--- src/rtl/lcd_content.sv ---
// lcd_content: HD44780 write-only controller for the voting-machine display.
// Sends the init bytes once, then refreshes both 16-column lines forever,
// computing each character from the live inputs as it is sent.
module lcd_content #(
  parameter int EN_CYCLES  = 16,
  parameter int DLY_CYCLES = 262142
) (
  input  logic       iCLK,
  input  logic       iRST_N,
  input  logic [2:0] estado,
  input  logic [3:0] bcd1,
  input  logic [3:0] bcd2,
  input  logic [3:0] c1Dez,
  input  logic [3:0] c1Uni,
  input  logic [3:0] c2Dez,
  input  logic [3:0] c2Uni,
  input  logic [3:0] c3Dez,
  input  logic [3:0] c3Uni,
  input  logic [3:0] c4Dez,
  input  logic [3:0] c4Uni,
  input  logic [3:0] nDez,
  input  logic [3:0] nUni,
  input  logic [3:0] tDez,
  input  logic [3:0] tUni,
  input  logic [3:0] cadVencedr1,
  input  logic [3:0] cadVencedr2,
  inout  wire  [7:0] LCD_DATA,
  output logic       LCD_RW,
  output logic       LCD_EN,
  output logic       LCD_RS
);

  // Byte positions: 0-3 init, 4 line-1 address, 5-20 line 1,
  // 21 line-2 address, 22-37 line 2, then back to 4.
  localparam logic [5:0] POS_L1_CMD = 6'd4;
  localparam logic [5:0] POS_L1     = 6'd5;
  localparam logic [5:0] POS_L2_CMD = 6'd21;
  localparam logic [5:0] POS_L2     = 6'd22;
  localparam logic [5:0] POS_LAST   = 6'd37;

  localparam logic [31:0] EN_LAST  = 32'(EN_CYCLES - 1);
  localparam logic [31:0] DLY_LAST = 32'(DLY_CYCLES - 1);

  // PH_START: just out of reset, nothing presented yet.
  // PH_SETUP: byte on the bus with EN low (cycle 0).
  // PH_PULSE: EN high. PH_GAP: EN low, waiting for the LCD to finish.
  typedef enum logic [1:0] {PH_START, PH_SETUP, PH_PULSE, PH_GAP} phase_t;

  phase_t      stateQ, stateD;
  logic [31:0] cntQ, cntD;
  logic [5:0]  posQ, posD;
  logic [7:0]  dataQ, dataD;
  logic        rsQ, rsD;
  logic        enQ, enD;

  logic [5:0]   loadPos;
  logic         loadLine2;
  logic [3:0]   loadCol;
  logic [127:0] lineText;
  logic         aEn, bEn;
  logic [3:0]   aCol, bCol;
  logic [3:0]   aTens, aUnits, bTens, bUnits;
  logic [7:0]   charByte;
  logic [7:0]   loadByte;
  logic         loadRs;

  // Digits 0-9 become ASCII; anything else (including unknown) shows '-'.
  function automatic logic [7:0] digitChar(input logic [3:0] v);
    if (v <= 4'd9) digitChar = 8'h30 + {4'h0, v};
    else           digitChar = 8'h2D;
  endfunction

  // Work out which byte position is loaded next and where it lands on screen.
  always_comb begin
    loadPos = 6'd0;
    if (stateQ != PH_START) begin
      if (posQ == POS_LAST) loadPos = POS_L1_CMD;
      else                  loadPos = posQ + 6'd1;
    end
    loadLine2 = (loadPos >= POS_L2_CMD);
    if (loadLine2) loadCol = 4'(loadPos - POS_L2);
    else           loadCol = 4'(loadPos - POS_L1);
  end

  // Fixed screen text plus up to two two-digit fields per line.
  always_comb begin
    lineText = {16{8'h20}};
    aEn = 1'b0; aCol = 4'd0; aTens = 4'd0; aUnits = 4'd0;
    bEn = 1'b0; bCol = 4'd0; bTens = 4'd0; bUnits = 4'd0;
    case ({loadLine2, estado})
      4'b0_000: lineText = "URNA ELETRONICA ";
      4'b0_001: lineText = "DIGITE O VOTO   ";
      4'b0_010: lineText = "CONFIRMA VOTO?  ";
      4'b0_011: lineText = "VOTO CONFIRMADO ";
      4'b0_100: lineText = "APURACAO        ";
      4'b0_101: lineText = "VENCEDOR:       ";
      4'b0_110: begin
        lineText = "C10:   C13:     ";
        aEn = 1'b1; aCol = 4'd4;  aTens = c1Dez; aUnits = c1Uni;
        bEn = 1'b1; bCol = 4'd11; bTens = c2Dez; bUnits = c2Uni;
      end
      4'b0_111: begin
        lineText = "NULOS:          ";
        aEn = 1'b1; aCol = 4'd6; aTens = nDez; aUnits = nUni;
      end
      4'b1_000: lineText = "APERTE KEY0     ";
      4'b1_001,
      4'b1_010: begin
        lineText = "NUMERO:         ";
        aEn = 1'b1; aCol = 4'd8; aTens = bcd1; aUnits = bcd2;
      end
      4'b1_011: lineText = "OBRIGADO        ";
      4'b1_100: lineText = "APERTE KEY0     ";
      4'b1_101: begin
        lineText = "CANDIDATO       ";
        aEn = 1'b1; aCol = 4'd10; aTens = cadVencedr1; aUnits = cadVencedr2;
      end
      4'b1_110: begin
        lineText = "C17:   C51:     ";
        aEn = 1'b1; aCol = 4'd4;  aTens = c3Dez; aUnits = c3Uni;
        bEn = 1'b1; bCol = 4'd11; bTens = c4Dez; bUnits = c4Uni;
      end
      default: begin
        lineText = "TOTAL:          ";
        aEn = 1'b1; aCol = 4'd6; aTens = tDez; aUnits = tUni;
      end
    endcase
  end

  // Pick the character at the load column, overlaying any digit field.
  always_comb begin
    charByte = lineText[{~loadCol, 3'b000} +: 8];
    if (aEn && loadCol == aCol)         charByte = digitChar(aTens);
    if (aEn && loadCol == aCol + 4'd1)  charByte = digitChar(aUnits);
    if (bEn && loadCol == bCol)         charByte = digitChar(bTens);
    if (bEn && loadCol == bCol + 4'd1)  charByte = digitChar(bUnits);
  end

  // Command bytes at fixed positions, characters everywhere else.
  always_comb begin
    loadByte = charByte;
    loadRs   = 1'b1;
    case (loadPos)
      6'd0:       begin loadByte = 8'h38; loadRs = 1'b0; end
      6'd1:       begin loadByte = 8'h0C; loadRs = 1'b0; end
      6'd2:       begin loadByte = 8'h01; loadRs = 1'b0; end
      6'd3:       begin loadByte = 8'h06; loadRs = 1'b0; end
      POS_L1_CMD: begin loadByte = 8'h80; loadRs = 1'b0; end
      POS_L2_CMD: begin loadByte = 8'hC0; loadRs = 1'b0; end
      default:    ;
    endcase
  end

  // Per-byte timing: present, strobe EN, wait out the gap, load the next byte.
  always_comb begin
    stateD = stateQ;
    cntD   = cntQ;
    posD   = posQ;
    dataD  = dataQ;
    rsD    = rsQ;
    enD    = enQ;
    case (stateQ)
      PH_START: begin
        posD   = loadPos;
        dataD  = loadByte;
        rsD    = loadRs;
        enD    = 1'b0;
        stateD = PH_SETUP;
      end
      PH_SETUP: begin
        enD    = 1'b1;
        cntD   = 32'd0;
        stateD = PH_PULSE;
      end
      PH_PULSE: begin
        if (cntQ == EN_LAST) begin
          enD    = 1'b0;
          cntD   = 32'd0;
          stateD = PH_GAP;
        end else begin
          cntD = cntQ + 32'd1;
        end
      end
      default: begin
        if (cntQ == DLY_LAST) begin
          posD   = loadPos;
          dataD  = loadByte;
          rsD    = loadRs;
          cntD   = 32'd0;
          stateD = PH_SETUP;
        end else begin
          cntD = cntQ + 32'd1;
        end
      end
    endcase
  end

  // State and output registers; reset drops the bus and restarts from init.
  always_ff @(posedge iCLK or negedge iRST_N) begin
    if (!iRST_N) begin
      stateQ <= PH_START;
      cntQ   <= 32'd0;
      posQ   <= 6'd0;
      dataQ  <= 8'h00;
      rsQ    <= 1'b0;
      enQ    <= 1'b0;
    end else begin
      stateQ <= stateD;
      cntQ   <= cntD;
      posQ   <= posD;
      dataQ  <= dataD;
      rsQ    <= rsD;
      enQ    <= enD;
    end
  end

  assign LCD_DATA = dataQ;
  assign LCD_RW   = 1'b0;
  assign LCD_EN   = enQ;
  assign LCD_RS   = rsQ;

endmodule

--- config.mk ---
export PLATFORM = asap7
export DESIGN_NAME = lcd_content
export DESIGN_NICKNAME = d
export VERILOG_FILES = /design/src/rtl/lcd_content.sv
export SDC_FILE = /design/constraint.sdc
export NUM_CORES = 1
export LEC_CHECK = 0
export BUFFER_PORTS_ARGS = -buffer_cell BUFx2_ASAP7_75t_R
export CAP_MARGIN = 20
export CORE_MARGIN = 2
export CORE_UTILIZATION = 40
export CORNER = WC
export DETAILED_ROUTE_END_ITERATION = 10
export SYNTH_ARGS = -nofsm -noshare
export SYNTH_HDL_FRONTEND = slang
export SYNTH_SLANG_ARGS = --single-unit
--- constraint.sdc ---
# times in ps, capacitances in fF
create_clock -name iCLK -period 1140 [get_ports iCLK]
set_clock_uncertainty 20 [all_clocks]
set_input_delay 285 -clock iCLK [delete_from_list [all_inputs] [get_ports iCLK]]
set_output_delay 285 -clock iCLK [all_outputs]
set_load 1 [all_outputs]
# Word level (Yosys, flattened, before mapping)
# Cells that the tools add are included.
# W data, S select, Z words.
# totals
ram_bits	0
output_inout_bits	11
memories	0
latchBits	0
inputBits	69
register_bits	50
rom_bits	0
# classes
n_lt_le_gt_ge	5
mul	0
div	0
n_mux	36
reduce_logical	20
eq_ne	29
bitwise_logic	2
shifts	1
n_addsub	10
# ops
cell	n
$pmux W125 S13	1
$shiftx A128 B8 Y8	1
$pmux W32 S3	1
$mux W32	2
$pmux W4 S6	2
$pmux W8 S6	1
$mux W8	5
$add A32 B1 Y32 const B	1
$eq A32 B18 Y1 const B	1
$eq A32 B4 Y1 const B	1
$add A6 B4 Y7 const A	4
$eq A4 B4 Y1 const B	7
$mux W7	4
$mux W6	3
$eq A4 B3 Y1 const B	4
$eq A4 B4 Y1	4
$le A4 B4 Y1 const B	4
$pmux W4 S2	2
$pmux W4 S4	1
$pmux W8 S2	1
$eq A6 B2 Y1 const B	2
$pmux W6 S2	1
$reduce_or A9 Y1	1
$add A4 B1 Y4 const B	2
30 further kinds	47

# Logic depth before layout (Yosys ltp)
# logic_depth
word_depth	16
mapped_depth	14
ltp_nobuf	11

# Worst setup path before layout
# OpenSTA, ideal clock, no wires.
# synth_path
kind	input-to-reg
start	input estado[1]
end	register dataQ[0], in the netlist LCD_DATA[0]
path_buffers	1
stages	11
arrival_ps	822.8
slack_ps	285.3
path_cell_list	INVx1 > AND3x1 > AND2x2 > AO32x1 > BUFx2 > OAI21x1 > AND4x1 > AO211x2 > OA211x2 > OR4x1 > AO21x1
# synth_via
elab_chain_len	12
elab_cells_between_ends	58
cone_classes	add/sub: 6; order compare: 4; eq/ne: 18; shift: 1; mux: 20; reduce/logical: 9
# synth_lines
element	line_no	rtl
start: declaration	10	input logic [2:0] estado,
branches (longest 8 deep; another with $shiftx A128 B8 Y8)	n/a	
$mux W8 (*)	136	if (bEn && loadCol == bCol + 4'd1) charByte = digitChar(bUnits);
$pmux W8 S6 (*)	143	case (loadPos)
$mux W8	185	if (cntQ == DLY_LAST) begin
$pmux W8 S2 (*)	162	case (stateQ)
end signal: assignment	211	dataQ <= dataD;
end: declaration	52	logic [7:0] dataQ, dataD;
# Mark *: on every way between the ends. The select of a mux whose other input is x is not followed.
# A chain may end at the register's enable or synchronous reset.

# Final worst setup path
# layout_path
start	register posQ[0]
end	register dataQ[1], in the netlist LCD_DATA[1]
# layout_via
elab_chain_len	16
elab_cells_between_ends	73
cone_classes	add/sub: 9; order compare: 5; eq/ne: 24; shift: 1; mux: 23; bitwise: 1; reduce/logical: 10
# layout_lines
element	line_no	rtl
start: declaration	51	logic [5:0] posQ, posD;
start signal: assignment	210	posQ <= posD;
$add A6 B1 Y6 / $eq A6 B6 Y1 (equally long branches)	78, 77	
$mux W6 (*)	77	if (posQ == POS_LAST) loadPos = POS_L1_CMD;
$mux W6 (*)	76	if (stateQ != PH_START) begin
branches (longest 10 deep; another with $ge A6 B5 Y1)	n/a	
$pmux W8 S6 (*)	143	
$mux W8	185	
$pmux W8 S2 (*)	162	
# Marks and branches as above.

==> results.md <==
- Starting Density: 0.411
- VDD IR max: around 0.42 mV
- Crit path cell chain: BUFx2 -> OR5x1 -> XNOR2x1 -> AOI211x1 -> AO221x1 -> BUFx2 -> AND2x2 -> XNOR2x2 -> AO221x1 -> AO222x2 -> AO221x1 -> AO21x1
- Synth Register Bits: 50
- Crit path required time: approximately 1200 ps
- Clock Pin Slew Worst Setup and Hold Paths: around 44 ps
- Largest net degree at the start of global routing: 36
- Die Ht: approximately 18 µm
- H-tree levels: 2
- Worst stage delay on the critical path: around 140 ps
- Leakage Power: 1100 nW
- Hold Vio Cnt, Final: 0
- Crit path top cell by count: AO221x1
- P_sw: ~0.024 mW
- Net Sw Frac: 0.364
- Routed WL per cell: 2.73 µm
- Final Util: 0.451
- Post-CTS Setup Bufs: 0
- Final ANT Viol Nets: 0
- Vias/cell: 8.74
- Outcome: completed
- Setup Viol. Count Final: 0
- Crit path kind: reg2reg
- Post-Route WL: between 2000 and 2500 µm
- Distinct cells, synth: approximately 40
- Worst path slowest cell: DFFASRHQNx1
- ANT cells: 0
- RSZ-0062 raised after global routing: no
- Filler Cell Count: roughly 1100
- P&R area growth vs syn: 9.73%
- WP data arrival: 1015 ps
- Slew @ Worst Pin: around 230 ps
- Iter 0 DRT Violations: 199
- Commonest cells post-synth: AO21x1, DFFASRHQNx1, NAND2x1, AND3x1, BUFx2
- Main area contributors after synthesis: DFFASRHQNx1, AO21x1, NAND2x1, AND3x1, AND2x2
- Finished Layout Cells: 866
- Largest delay share family, worst path: compound AO/OA/AOI/OAI gates
- Count leader, synth: AO21x1
- Max-slew violations: 0
- Number of top-level pins: 80
- Nets: 830
- Pint: about 0.041 mW
- Gr usage total: 0.0807
- Final instance area: ~90 µm²
- Vias in the first global route: between 6000 and 7000
- Top-area cell type share of the netlist area: 0.230
- Cells after synthesis: just under 700
- Post-route DRC: 0
- Max_slew headroom: 0.267
- Hold-fix buffers, CTS: 0
- FMAX: 1050 MHz
- Clock Latency Late Sink: approximately 88 ps
- Core ar.: between 200 and 250 µm²
- Num Clock Sinks: 50
- Yosys top cell by area: DFFASRHQNx1
- Clk root buf: BUFx4
- DR pass1 iterations: 4
- Final TNS setup: 0 ps
- CTS Buffer Depth: 2
- CTS tree: done
- Period minus WS final: about 950 ps
- RePlAce Congestion: about 0.62
- Die footprint: between 300 and 400 µm²
- Min Hold Slack: 69.8 ps
- Pwr dens: 734 nW/µm²
- Worst min path class: reg2reg
- Chip Width: roughly 18 µm
- Cts bufs inserted: 5
- Sequential Power Share: 0.372
- Main synth FF type: DFFASRHQNx1
- GRT overflow: 0
- Post-Place Cell Area: 89.6 µm²
- Clock power share: 0.332
- Register area share after synthesis: 0.230
- First-pass GRT wire length: about 3600 µm
- Yosys warns: 1
- Max-cap violations: 0
- CP Launch Type: register
- Avg Cell Area, Syn: 0.122 µm²
- Via count: approximately 7600
- Detailed placer's ending HPWL: approximately 1800 µm
- Worst Path Buf+Inv: 2
- Post-CTS Resized: 0
- Mapped cell area: around 83 µm²
- Placed insts: around 860
- Worst Path Max Fanout: 15
- Setup crit end kind: register
- Fin crit share: 0.834
- Buffers on Ports: 70
- Logic gate share of total power: 0.296
- Share of layout cells above drive strength 1: 0.361
- Row cnt: 52
- FFs w/ async S/R, synth: 1.00
==> worst paths after layout <==
| path | start | endpoint | cells after the start | slack [ps] |
|---|---|---|---|---|
| setup / recovery | posQ[0]$_DFFE_PN0P_ | LCD_DATA[1]$_DFFE_PN0P_ | 12 | 190 |
| hold / removal | LCD_EN$_DFFE_PN0P_ | LCD_EN$_DFFE_PN0P_ | 1 | 70 |
| setup reg to reg | posQ[0]$_DFFE_PN0P_ | LCD_DATA[1]$_DFFE_PN0P_ | 12 | 190 |
| hold reg to reg | LCD_EN$_DFFE_PN0P_ | LCD_EN$_DFFE_PN0P_ | 1 | 70 |
| max in group asynchronous | iRST_N | posQ[3]$_DFFE_PN0P_ | 2 | 741 |
| min in group asynchronous | iRST_N | cntQ[9]$_DFFE_PN0N_ | 1 | 178 |
==> cell families (layout without fill, tap and decap cells) <==
family,Yosys count,after routing,synth area share
compound gates,234,234,0.348
buf+inv,90,126,0.0705
other cells,2,51,0.00106
simple gates,281,281,0.311
xor+xnor,20,20,0.0390
flops,50,50,0.230
==> through the flow <==
stage,setup slack [ps],power (mW)
after floorplan,285,0.0394
after global placement,154,0.0448
after detailed placement,151,0.0450
after CTS,198,0.0666
after global routing,168,0.0689
final,190,0.0665
==> cells in the final DEF (no fill, tap or decap), types with 2 or more instances in the layout <==
cell / n
NAND3x1: 3
OR5x1: 4
BUFx2: 86
AO33x2: 4
OAI22x1: 2
OA211x2: 22
AO22x1: 7
BUFx4: 5
AOI211x1: 7
AO31x2: 2
AO21x1: 58
XOR2x2: 9
INVx1: 32
AOI21x1: 8
NOR2x1: 19
AOI22x1: 3
AND3x1: 48
AND4x1: 16
OA22x2: 3
NAND2x1: 50
OR4x1: 17
OR3x1: 43
AO221x1: 18
AO32x1: 13
OAI21x1: 22
AO222x2: 16
OR2x2: 27
AO211x2: 4
TIEHIx1: 50
AND5x1: 8
DFFASRHQNx1: 50
XNOR2x2: 10
AOI221x1: 6
OA21x2: 37
AND2x2: 45
==> worst register-to-register path: stages, from the launching register on <==
cell and delay, ps:
DFFASRHQNx1 145, BUFx2 69, OR5x1 72, XNOR2x1 43, AOI211x1 97, AO221x1 74, BUFx2 65, AND2x2 82
XNOR2x2 75, AO221x1 51, AO222x2 70, AO221x1 54, AO21x1 34
==> power by group through the flow <==
stage / logic (mW) / clock network, mW / registers [mW]
global placement: 0.0193 / 0 / 0.0256
CTS: 0.0194 / 0.0225 / 0.0247
floorplan: 0.0139 / 0 / 0.0256
detailed placement: 0.0194 / 0 / 0.0256
global route: 0.0205 / 0.0236 / 0.0247
finish: 0.0197 / 0.0221 / 0.0247
==> sequential cells by signal, summed over array words and instances (netlist names) <==
register  flops
cntQ         32
LCD_DATA      8
posQ          6
stateQ        2
LCD_EN        1
LCD_RS        1
==> cell type report <==
cell class	count	area, µm²	area share
clock buffer	5	0.510	0.00564
clock inverter	3	0.496	0.00547
inverter	32	1.40	0.0155
multi-input combinational	535	57.7	0.637
sequential	50	19.0	0.209
tap	104	3.03	0.0335
tie	51	2.23	0.0246
timing repair buffer	86	6.27	0.0692
==> metal layers <==
metal | part of all wire | wire, µm | GRT usage | up-vias
M1 | - | - | - | 2673
M2 | 0.35 | 831 | 0.189 | 4106
M3 | 0.46 | 1080 | 0.153 | 662
M4 | 0.13 | 298 | 0.0207 | 124
M5 | 0.066 | 155 | 0.0318 | 0
M6 | 0 | 0 | 0 | 0
M7 | 0 | 0 | 0 | -
No activity file was read; power rests on OpenSTA's default activity.
